### config.mk
export PLATFORM = ihp-sg13g2
export DESIGN_NAME = uop_dispatch
export DESIGN_NICKNAME = d
export VERILOG_FILES = /design/src/rtl/uop_dispatch.sv
export SDC_FILE = /design/constraint.sdc
export NUM_CORES = 1
export LEC_CHECK = 0
export BUFFER_PORTS_ARGS = -buffer_cell sg13g2_buf_4
export CAP_MARGIN = 25
export CORE_MARGIN = 18
export CORE_UTILIZATION = 59
export CTS_BUF_LIST = sg13g2_buf_8 sg13g2_buf_16
export DETAILED_ROUTE_END_ITERATION = 10
export PLACE_DENSITY = 0.88
export SLEW_MARGIN = 5
export SYNTH_ARGS = -nofsm -noshare
export SYNTH_HDL_FRONTEND = slang
export SYNTH_SLANG_ARGS = --single-unit
export TNS_END_PERCENT = 10
### constraint.sdc
create_clock -name clk -period 3.2 [get_ports clk]
set_clock_uncertainty 0.1 [all_clocks]
set_input_delay 0.16 -clock clk [delete_from_list [all_inputs] [get_ports clk]]
set_output_delay 0.16 -clock clk [all_outputs]
set_load 0.1 [all_outputs]
### src/rtl/uop_dispatch.sv
// uop_dispatch: DEPTH-entry uop FIFO feeding a single non-pipelined execution unit with per-uop occupancy.
// Optional same-cycle IDLE bypass from prev_valid/in_uop to out_valid/out_uop when UOP_DISPATCH_BYPASS_EN is defined.
module uop_dispatch #(
    parameter int UOP_W = 32,
    parameter int DEPTH = 4,
    parameter int LAT_W = 6
) (
    input  logic             clk,
    input  logic             reset,
    input  logic             clear,
    input  logic             enabled,
    input  logic             prev_valid,
    input  logic [UOP_W-1:0] in_uop,
    input  logic [LAT_W-1:0] in_lat,
    output logic             stalled,
    output logic             out_valid,
    output logic [UOP_W-1:0] out_uop,
    input  logic             out_ready,
    output logic             busy
);
    localparam int AW = $clog2(DEPTH);

    typedef enum logic [1:0] {IDLE, READY, BUSY} state_t;

    state_t           state, state_nx;
    logic [UOP_W-1:0] mem_uop [DEPTH];
    logic [LAT_W-1:0] mem_lat [DEPTH];
    logic [AW-1:0]    rd_ptr, wr_ptr;
    logic [AW:0]      count, count_nx;
    logic [LAT_W-1:0] busy_cnt, pop_lat;
    logic             push, pop, byp, byp_take, wr;

    assign stalled  = (count == (AW+1)'(DEPTH)) || !enabled;
    assign push     = prev_valid && !stalled;
    assign pop      = (state == READY) && enabled && out_ready;
`ifdef UOP_DISPATCH_BYPASS_EN
    assign byp      = (state == IDLE) && (count == '0) && push;
`else
    assign byp      = 1'b0;
`endif
    assign byp_take = byp && out_ready;
    assign wr       = push && !byp_take;
    assign count_nx = count + {{AW{1'b0}}, wr} - {{AW{1'b0}}, pop};
    assign pop_lat  = mem_lat[rd_ptr];
    assign busy     = busy_cnt != '0;

    always_ff @(posedge clk) begin
        if (reset || clear) begin
            state    <= IDLE;
            count    <= '0;
            rd_ptr   <= '0;
            wr_ptr   <= '0;
            busy_cnt <= '0;
        end else if (enabled) begin
            state    <= state_nx;
            count    <= count_nx;
            wr_ptr   <= wr ? wr_ptr + AW'(1) : wr_ptr;
            rd_ptr   <= pop ? rd_ptr + AW'(1) : rd_ptr;
            busy_cnt <= pop ? pop_lat : byp_take ? in_lat : busy ? busy_cnt - LAT_W'(1) : '0;
        end
    end

    always_ff @(posedge clk) begin
        if (wr && !reset && !clear) begin
            mem_uop[wr_ptr] <= in_uop;
            mem_lat[wr_ptr] <= in_lat;
        end
    end

    // BUSY releases while busy_cnt is 2 so the unit is READY during the final busy cycle
    always_comb begin
        state_nx = state;
        case (state)
            IDLE:    state_nx = byp_take ? (in_lat > LAT_W'(1) ? BUSY : IDLE) : (wr ? READY : IDLE);
            READY:   state_nx = !pop ? READY : pop_lat > LAT_W'(1) ? BUSY : count_nx != '0 ? READY : IDLE;
            BUSY:    state_nx = busy_cnt > LAT_W'(2) ? BUSY : count_nx != '0 ? READY : IDLE;
            default: state_nx = IDLE;
        endcase
    end

    always_comb begin
        out_valid = (state == READY) && enabled;
        out_uop   = out_valid ? mem_uop[rd_ptr] : '0;
        if (byp) begin
            out_valid = 1'b1;
            out_uop   = in_uop;
        end
    end
endmodule

==> reports/results.tsv, run 1 <==
stage	metric	value	unit
worst_setup_path	Worst R2R End	mem_uop[0][16]	
min_path	worst hold start	enabled	
cells_and_area	ANT cells	0	
pwr	Seq pwr share	54.6	%
detailed_routing	Routed WL per cell	28.2	um
clock_network	CTS Buffer Depth	3	
global_routing	initial antenna violation count	0	
timing	Max Fclk	0.443	GHz
cells_and_area	nets	932	
global_routing	largest net degree at the start of global routing	17	
floorplan	# IOs	79	
clock_network	CTS Buf Count	49	
yosys	Yosys warning count	1	
clock_network	Clk Latency, worst-skew pair	0.37	ns
status	status	complete, but fails checks	
yosys	cell taking the most area after synthesis	dfrbpq_1	
detailed_routing	vias	5197	
clock_network	CTS sink cnt	169	
cells_and_area	Layout Area Growth over Synthesis	29.4	%
worst_setup_path	CP Capture Type	primary output	
detailed_routing	First-pass DRT Iterations	4	
worst_setup_path	Crit path arrival time	2.00	ns
yosys	count of cell types in the netlist	37	
pwr	Sw Ratio	15.9	%
cells_and_area	Register Area	8280	um2
cells_and_area	area of the multi-input gates	5540	um2
global_routing	number of global-route vias before repair	5719	
timing	Final period util	70.6	%
min_path	hold path depth	4	
placement	Buffers on Ports	78	
timing	RSZ-0062 raised after global routing	no	
yosys	Seq/Total Area, Yosys	57.0	%
global_routing	global-route wire length before repair	40.0	mm
min_path	Worst Hold Endpoint	busy_cnt[3]	
clock_network	Post-CTS Hold Buffers	42	
worst_setup_path	Critical Path Source Type	flip-flop	
status	failing checks	max-fanout violations	
placement	RD Place Congestion	0.491	
timing	number of setup violations in the final report	0	
pwr	IR drop worst, VDD	6100	uV
timing	max-fanout violation count	1	
yosys	Mapped Cells	546	
worst_setup_path	worst-path fanout max	8	
worst_setup_path	required time worst endpoint	2.94	ns
yosys	Synth Register Bits	169	
pwr	clock share of power	37.7	%
worst_setup_path	Worst R2R Path Depth	7	
clock_network	post-cts gate resize count	0	
timing	max-slew violation count	0	
clock_network	Reg clk slew, reported paths	0.03	ns
timing	pin slew with the least headroom to its limit	0.540	ns
cells_and_area	Filler cells	848	
timing	Hold WS	0.0547	ns
detailed_routing	DR iter-0 viols	278	
global_routing	GRT overflow	0	
floorplan	DIE HEIGHT	193	um
yosys	syn avg cell area	26.6	um2
floorplan	Core Box Area	24300	um2
clock_network	H-tree depth	5	
yosys	Mapped Area	14500	um2
pwr	Net Switching	919	uW
detailed_routing	Vias/cell	5.81	
worst_setup_path	Crit Reg-Reg Startpoint	count[0]	
run	Max Cap Viol	0	
floorplan	Die Span X	193	um
yosys	post-synth top area share	57.0	%
floorplan	Die Area	37200	um2
pwr	Leakage	0.514	uW
pwr	Internal Power	4860	uW
floorplan	n_taps	0	
min_path	HP Class	in2reg	
clock_network	clock root buffer	buf_8	
timing	final hold vios	0	
floorplan	num rows	41	
timing	Final Critical Period	2.26	ns
detailed_routing	DRT antenna net count	0	
timing	Worst slew margin	78.4	%
pwr	pwr dens	307	nW/um2
cells_and_area	share of cells above drive strength 1	15.2	%
pwr	Comb power frac	7.7	%
worst_setup_path	register-to-register setup slack	1.10	ns
yosys	Synth area leaders	dfrbpq_1, mux2_1, mux4_1	
placement	post-DP HPWL	18.0	mm
clock_network	CTS tree	done	
timing	setup tns final	0	ns
worst_setup_path	CP Class	reg2out	
detailed_routing	WL final	25.3	mm
global_routing	gr usage total	9.37	%
floorplan	Starting Density	59.9	%
clock_network	Setup Fix Bufs, Post-CTS	0	
detailed_routing	Remaining DRCs	0	
[registers in the layout, indices dropped and copies added, names as in the netlist, named ones only]
| signal | flops |
|---|---|
| mem_uop | 128 |
| mem_lat | 24 |
| busy_cnt | 6 |
| count | 3 |
| rd_ptr | 2 |
| state | 2 |
| wr_ptr | 2 |
[routing by layer]
layer   wire length, um  GRT usage, %  vias to the layer above
Metal4              476             0                        0
Metal2            14300          24.6                     2410
Metal5                0             0                        -
Metal1                -             -                     2692
Metal3            10500          14.1                       95
[stage by stage]
step           setup WS [ns]  instances  power (uW)  instance area [um2]  util [%]
2_1_floorplan           1.51        714        3470                15800         -
3_3_place_gp            1.26        795        3560                16600      68.3
3_5_place_dp            1.17        795        3580                16600      68.3
4_1_cts                0.923        895        5790                18800      77.5
5_1_grt                0.841        895        5930                18800      77.5
6_report               0.941        895        5780                18800      77.5
[area by class of cell]
cell class,count,share of cell area (%)
inverters,10,0.299
multi-input cells,325,29.5
flip-flops and latches,169,44.0
tie cells,169,6.52
repair buffers,164,11.4
clock buffers,49,8.00
clock inverters,9,0.261
[worst max-delay path: stages (launching register included)]
cell and delay, ns:
dfrbpq_1 0.38, buf_1 0.33, buf_2 0.31, mux4_1 0.22, nor2b_1 0.17, buf_4 0.22
[how the worst max path moves through the flow]
stage,startpoint,slack (ns),to,depth (start not counted)
after floorplan,flip-flop,1.51,out_uop[10],4
after global placement,count[0],1.26,mem_uop[0][16],7
after detailed placement,count[0],1.17,mem_uop[0][15],7
after CTS,flip-flop,0.92,out_uop[21],5
after global routing,flip-flop,0.84,out_uop[21],5
final,flip-flop,0.94,out_uop[25],5
[kinds of logic after synthesis]
group / count (synthesis) / share of synthesized area [%]
AO/OA/AOI/OAI: 32 / 2.26
flip-flops: 169 / 57.0
AND/OR/NAND/NOR: 96 / 6.23
multiplexers: 191 / 29.1
other: 1 / 0.0499
XOR/XNOR: 6 / 0.599
buffers and inverters: 51 / 4.84
[cells in the mapped netlist (all sizes together)]
| cell type | number |
|---|---|
| a22oi | 5 |
| a21oi | 12 |
| nor2b | 33 |
| and3 | 1 |
| nand3 | 2 |
| or3 | 1 |
| inv | 10 |
| nand3b | 4 |
| tiehi | 1 |
| nor3 | 7 |
| xnor2 | 5 |
| nor4 | 7 |
| or4 | 3 |
| a221oi | 3 |
| mux4 | 38 |
| and2 | 4 |
| nand4 | 2 |
| or2 | 1 |
| mux2 | 153 |
| nand2b | 4 |
| nand2 | 9 |
| o21ai | 10 |
| a21o | 2 |
| and4 | 1 |
| xor2 | 1 |
| nor2 | 17 |
| dfrbpq | 169 |
| buf | 41 |
[power by group through the flow]
stage | Sequential (uW) | Clock [uW] | Combinational (uW)
floorplan | 3150 | 0 | 321
global placement | 3170 | 0 | 395
detailed placement | 3180 | 0 | 405
CTS | 3150 | 2190 | 443
global route | 3160 | 2290 | 478
finish | 3150 | 2180 | 446
[layout by cell type (no fill, tap or decap), drive strengths merged, types with 10 or more instances in the layout]
cell type / synthesis / final
o21ai: 10 / 10
nor2: 17 / 17
dfrbpq: 169 / 169
buf: 41 / 171
dlygate4sd3: 0 / 42
tiehi: 1 / 169
nor2b: 33 / 33
inv: 10 / 19
mux4: 38 / 38
mux2: 153 / 153
a21oi: 12 / 12
No activity file was read; power rests on OpenSTA's default activity.
==> run 2: changes to the inputs <==
==> constraint.sdc (replaced) <==
create_clock -name clk -period 2.13 [get_ports clk]
set_clock_uncertainty 0.1 [all_clocks]
set_input_delay 0.1065 -clock clk [delete_from_list [all_inputs] [get_ports clk]]
set_output_delay 0.1065 -clock clk [all_outputs]
set_load 0.1 [all_outputs]
==> reports/results.tsv, run 2 (synthesis results as in run 1) <==
stage	metric	value	unit	change
timing	pin slew with the least headroom to its limit	0.402	ns	was 0.540 ns
floorplan	n_taps	0		unchanged
floorplan	Core Box Area	24300	um2	unchanged
cells_and_area	max FFs per register	128		unchanged
global_routing	GR Util Metal2	24.6	%	about the same
cells_and_area	nets	939		was 932
global_routing	GRT busiest layer	Metal2		unchanged
pwr	Leakage	0.502	uW	was 0.514 uW
cells_and_area	most frequent cells in the layout	dfrbpq_1, tiehi, mux2_1		unchanged
global_routing	gr usage total	9.38	%	was 9.37%
floorplan	Die Area	37200	um2	unchanged
cells_and_area	Layout Area Growth over Synthesis	30.0	%	was 29.4%
detailed_routing	DRT antenna net count	0		unchanged
cells_and_area	Regs by FF count	mem_uop (128), mem_lat (24), busy_cnt (6)		unchanged
cells_and_area	ANT cells	0		unchanged
detailed_routing	Remaining DRCs	0		unchanged
cells_and_area	Design Area, Final	18900	um2	was 18,800 um2
global_routing	initial antenna violation count	0		unchanged
clock_network	CTS Buffer Depth	3		unchanged
detailed_routing	vias	5217		was 5,197
floorplan	DIE HEIGHT	193	um	unchanged
timing	final hold vios	0		unchanged
worst_setup_path	Critical Path Source Type	flip-flop		unchanged
pwr	IR drop worst, VDD	10100	uV	was 6100 uV
timing	Final period util	94.5	%	
cells_and_area	share of cells above drive strength 1	15.6	%	was 15.2%
detailed_routing	Routed WL per cell	28.1	um	was 28.2 um
floorplan	# IOs	79		unchanged
worst_setup_path	worst-path fanout max	8		unchanged
placement	post-place instance area	16600	um2	about the same
clock_network	CTS sink cnt	169		unchanged
timing	Final Critical Period	2.01	ns	
worst_setup_path	CP Capture Type	primary output		unchanged
detailed_routing	First-pass DRT Iterations	4		unchanged
timing	max-slew violation count	0		unchanged
min_path	HP Class	reg2reg		was in2reg
pwr	pwr dens	460	nW/um2	was 307 nW/um2
placement	post-DP HPWL	18.3	mm	was 18.0 mm
timing	Worst slew margin	84.0	%	was 78.4%
timing	Hold WS	0.215	ns	was 0.0547 ns
cells_and_area	final cell count without fillers	902		was 895
placement	Buffers on Ports	78		unchanged
clock_network	CTS Buf Count	49		unchanged
floorplan	num rows	41		unchanged
detailed_routing	Vias/cell	5.78		was 5.81
timing	number of setup violations in the final report	0		unchanged
clock_network	Clk Latency, worst-skew pair	0.37	ns	about the same
status	status	complete, but fails checks		unchanged
global_routing	global-route wire length before repair	39.9	mm	was 40.0 mm
cells_and_area	Top reg by flops	mem_uop		unchanged
timing	Max Fclk	0.497	GHz	
clock_network	CTS tree	done		unchanged
status	failing checks	max-fanout violations		unchanged
pwr	Final Power	8690	uW	was 5780 uW
global_routing	largest net degree at the start of global routing	17		unchanged
global_routing	number of global-route vias before repair	5733		was 5,719
detailed_routing	DR iter-0 viols	254		was 278
timing	RSZ-0062 raised after global routing	no		unchanged
placement	RD Place Congestion	0.499		was 0.491
worst_setup_path	required time worst endpoint	1.92	ns	was 2.94 ns
worst_setup_path	Crit path arrival time	1.81	ns	was 2.00 ns
timing	max-fanout violation count	1		unchanged
clock_network	H-tree depth	5		unchanged
worst_setup_path	CP Class	reg2out		unchanged
clock_network	Reg clk slew, reported paths	0.03	ns	about the same
placement	Placed Cells	799		was 795
timing	setup tns final	0	ns	unchanged
detailed_routing	WL final	25.3	mm	about the same
global_routing	GRT overflow	0		unchanged
run	Max Cap Viol	0		unchanged
cells_and_area	Filler cells	868		was 848
global_routing	Metal4 global-route usage	0	%	unchanged
clock_network	clock root buffer	buf_8		unchanged
floorplan	Die Span X	193	um	unchanged
floorplan	Starting Density	59.9	%	unchanged
global_routing	Metal3 Use GR	14.1	%	about the same
==> run 2: cell count changes in the layout (fill, tap and decap cells not counted), sizes merged <==
cell / change
buf: +4
dlygate4sd3: +3
==> run 2: per-layer routing <==
layer	wire (um)	up-vias	share of wire (%)
Metal4	452	0	1.8
Metal1	-	2706	-
Metal3	10500	93	41
Metal5	0	-	0
Metal2	14400	2418	57
==> run 2: metrics by stage <==
step           setup slack [ns]  utilization [%]
4_1_cts                   0.119             77.9
3_3_place_gp              0.479             68.5
3_5_place_dp              0.448             68.5
5_1_grt                  0.0195             77.9
2_1_floorplan             0.493                -
6_report                  0.116             77.9
==> run 2: final timing paths <==
path                  start              to  slack (ns)  depth (start not counted)
max               flip-flop     out_uop[22]        0.12                          5
min          mem_uop[2][12]  mem_uop[2][12]        0.21                          1
max reg2reg        count[0]  mem_uop[2][29]        0.44                          7
min reg2reg  mem_uop[2][12]  mem_uop[2][12]        0.21                          1
==> run 2: timing repair <==
action	4_1_cts	5_1_grt
resized for setup	0	0
endpoints found under the hold margin	163	0
setup buffers	0	0
hold buffers	45	0
==> run 2: cell type report <==
class                      instances  area (um2)  area share [%]
multi-input combinational        325        5540            29.3
tie                              169        1230            6.49
clock inverter                     9        49.0           0.259
sequential                       169        8280            43.8
inverter                          10        56.2           0.298
clock buffer                      49        1500            7.96
timing repair buffer             171        2240            11.9
==> run 2: critical path: stages, from the launching register on <==
cell,delay [ns]
dfrbpq_1,0.35
buf_2,0.27
buf_2,0.27
mux4_1,0.22
nor2b_1,0.13
buf_4,0.20
==> run 2: power breakdown <==
part           switching [uW]  internal (uW)
clock                    1040           2240
sequential               98.1           4640
combinational             248            425
total                    1380           7300
==> run 3: changes to the inputs <==
--- a/config.mk
+++ b/config.mk
@@ -7,10 +7,13 @@
 export LEC_CHECK = 0
 export BUFFER_PORTS_ARGS = -buffer_cell sg13g2_buf_4
 export CAP_MARGIN = 25
+export CELL_PAD_IN_SITES_DETAIL_PLACEMENT = 1
+export CELL_PAD_IN_SITES_GLOBAL_PLACEMENT = 2
 export CORE_MARGIN = 18
-export CORE_UTILIZATION = 59
+export CORE_UTILIZATION = 45
 export CTS_BUF_LIST = sg13g2_buf_8 sg13g2_buf_16
 export DETAILED_ROUTE_END_ITERATION = 10
+export GPL_TIMING_DRIVEN = 0
 export PLACE_DENSITY = 0.88
 export SLEW_MARGIN = 5
 export SYNTH_ARGS = -nofsm -noshare
==> reports/results.tsv, run 3 (synthesis results as in run 1) <==
stage	metric	value	unit	change
status	status	complete, but fails checks		unchanged
status	failing checks	max-fanout violations		unchanged
detailed_routing	First-pass DRT Iterations	5		was 4
cells_and_area	nets	961		was 939
clock_network	H-tree depth	5		unchanged
cells_and_area	Layout Area Growth over Synthesis	33.5	%	was 30.0%
detailed_routing	Routed WL per cell	30.0	um	was 28.1 um
clock_network	CTS tree	done		unchanged
timing	Worst slew margin	87.5	%	was 84.0%
cells_and_area	Top reg by flops	mem_uop		unchanged
timing	final hold vios	0		unchanged
floorplan	Die Span X	216	um	was 193 um
detailed_routing	Metal3 wire len	11.8	mm	was 10.5 mm
timing	Max Fclk	0.509	GHz	was 0.497 GHz
clock_network	CTS Buffer Depth	3		unchanged
worst_setup_path	slowest stage cell, crit path	dfrbpq_1		unchanged
timing	max-slew violation count	0		unchanged
detailed_routing	WL final	27.7	mm	was 25.3 mm
floorplan	# IOs	79		unchanged
timing	setup ws final	0.164	ns	was 0.116 ns
min_path	HP Class	in2reg		was reg2reg
pwr	Leakage	0.851	uW	was 0.502 uW
clock_network	Reg clk slew, reported paths	0.03	ns	about the same
placement	Placed Cells	823		was 799
global_routing	largest net degree at the start of global routing	17		unchanged
timing	Hold WS	0.0673	ns	was 0.215 ns
global_routing	number of global-route vias before repair	6014		was 5,733
pwr	IR drop worst, VDD	7110	uV	was 10,100 uV
clock_network	CTS Buf Count	49		unchanged
timing	max-fanout violation count	1		unchanged
timing	Final Critical Period	1.97	ns	was 2.01 ns
global_routing	global-route wire length before repair	43.3	mm	was 39.9 mm
floorplan	Core Box Area	31800	um2	was 24,300 um2
clock_network	CTS sink cnt	169		unchanged
placement	Setup WS pre-CTS	0.0316	ns	was 0.448 ns
detailed_routing	Remaining DRCs	0		unchanged
floorplan	num rows	47		was 41
worst_setup_path	Crit path largest cell delay	0.21	ns	was 0.35 ns
timing	pin slew with the least headroom to its limit	0.313	ns	was 0.402 ns
worst_setup_path	Critical Path Source Type	flip-flop		unchanged
floorplan	n_taps	0		unchanged
worst_setup_path	worst-path fanout max	8		unchanged
floorplan	DIE HEIGHT	216	um	was 193 um
cells_and_area	Filler cells	1802		was 868
detailed_routing	DR iter-0 viols	130		was 254
detailed_routing	routed wl Metal4	211	um	was 452 um
cells_and_area	ANT cells	0		unchanged
timing	setup tns final	0	ns	unchanged
detailed_routing	Vias/cell	5.61		was 5.78
timing	Final period util	92.3	%	was 94.5%
global_routing	gr usage total	8.20	%	was 9.38%
global_routing	initial antenna violation count	0		unchanged
placement	Buffers on Ports	78		unchanged
worst_setup_path	CP dominant cell by count	buf_4		was buf_2
worst_setup_path	CP Capture Type	primary output		unchanged
cells_and_area	Regs by FF count	mem_uop (128), mem_lat (24), busy_cnt (6)		unchanged
floorplan	Die Area	46500	um2	was 37,200 um2
cells_and_area	share of cells above drive strength 1	18.5	%	was 15.6%
timing	number of setup violations in the final report	0		unchanged
placement	RD Place Congestion	0.505		was 0.499
clock_network	Clk Latency, worst-skew pair	0.37	ns	about the same
detailed_routing	wire length on Metal2	15.7	mm	was 14.4 mm
cells_and_area	max FFs per register	128		unchanged
cells_and_area	final cell count without fillers	924		was 902
detailed_routing	vias	5184		was 5,217
pwr	Final Power	8690	uW	about the same
global_routing	GRT overflow	0		unchanged
timing	RSZ-0062 raised after global routing	no		unchanged
clock_network	clock root buffer	buf_8		unchanged
run	Max Cap Viol	0		unchanged
worst_setup_path	CP Class	reg2out		unchanged
placement	post-DP HPWL	20.2	mm	was 18.3 mm
floorplan	Starting Density	45.7	%	was 59.9%
detailed_routing	DRT antenna net count	0		unchanged
pwr	pwr dens	448	nW/um2	was 460 nW/um2
worst_setup_path	Crit path arrival time	1.76	ns	was 1.81 ns
worst_setup_path	required time worst endpoint	1.92	ns	about the same
cells_and_area	most frequent cells in the layout	dfrbpq_1, tiehi, mux2_1		unchanged
worst_setup_path	crit path cell chain	buf_4, buf_4, buf_2, buf_4, mux4_1, nor2b_1, buf_4		was buf_2, buf_2, mux4_1, nor2b_1, buf_4
==> run 3: cell count changes in the layout (fill, tap and decap cells not counted) <==
cell           previous run  this run
buf_8                    33        44
buf_2                     6        14
buf_4                    80        88
buf_1                    40        34
buf_16                   16        19
dlygate4sd3_1            45        43
==> run 3: power breakdown <==
part	switching [uW]	internal, uW	total (uW)
clock	1040	2240	3280
combinational	253	432	685
sequential	92.8	4640	4730
total	1380	7310	8690
==> run 3: critical path, delay by kind of cell (launching register included) <==
| kind | cells | cell delay (ns) |
|---|---|---|
| buffers and inverters | 5 | 0.84 |
| multiplexers | 1 | 0.20 |
| AND/OR/NAND/NOR | 1 | 0.15 |
| flip-flops | 1 | 0.21 |
==> run 3: timing repair <==
item	in CTS	in global routing
gates resized for setup	9	6
hold buffers	43	0
endpoints found under the setup margin	24	64
setup buffers	0	0
endpoints found under the hold margin	157	0
==> run 3: per-layer routing <==
layer	global-route usage [%]	vias up	part of all wire (%)
Metal3	12.8	36	43
Metal4	0	0	0.76
Metal5	0	-	0
Metal1	-	2746	-
Metal2	20.8	2402	57
==> run 3: layout make-up <==
class | count | area, um2 | share of cell area (%)
clock buffers | 49 | 1500 | 7.75
repair buffers | 152 | 2100 | 10.8
inverters | 10 | 56.2 | 0.290
flip-flops and latches | 169 | 8280 | 42.7
multi-input cells | 325 | 5540 | 28.6
plain buffers | 41 | 648 | 3.34
tie cells | 169 | 1230 | 6.32
clock inverters | 9 | 49.0 | 0.252
==> run 3: final timing paths <==
| kind | startpoint | end | slack [ns] | cells after the start |
|---|---|---|---|---|
| setup / recovery | flip-flop | out_uop[10] | 0.16 | 7 |
| hold reg to reg | mem_uop[2][9] | mem_uop[2][9] | 0.22 | 1 |
| hold / removal | reset | count[2] | 0.07 | 4 |
| setup reg to reg | count[0] | mem_uop[2][29] | 0.20 | 11 |
==> run 3: metrics by stage <==
step / instance area, um2 / util, %
finish: 19400 / 61.0
global route: 19400 / 61.0
CTS: 19400 / 61.0
detailed placement: 17100 / 53.8
global placement: 16900 / 53.1
floorplan: 15800 / -
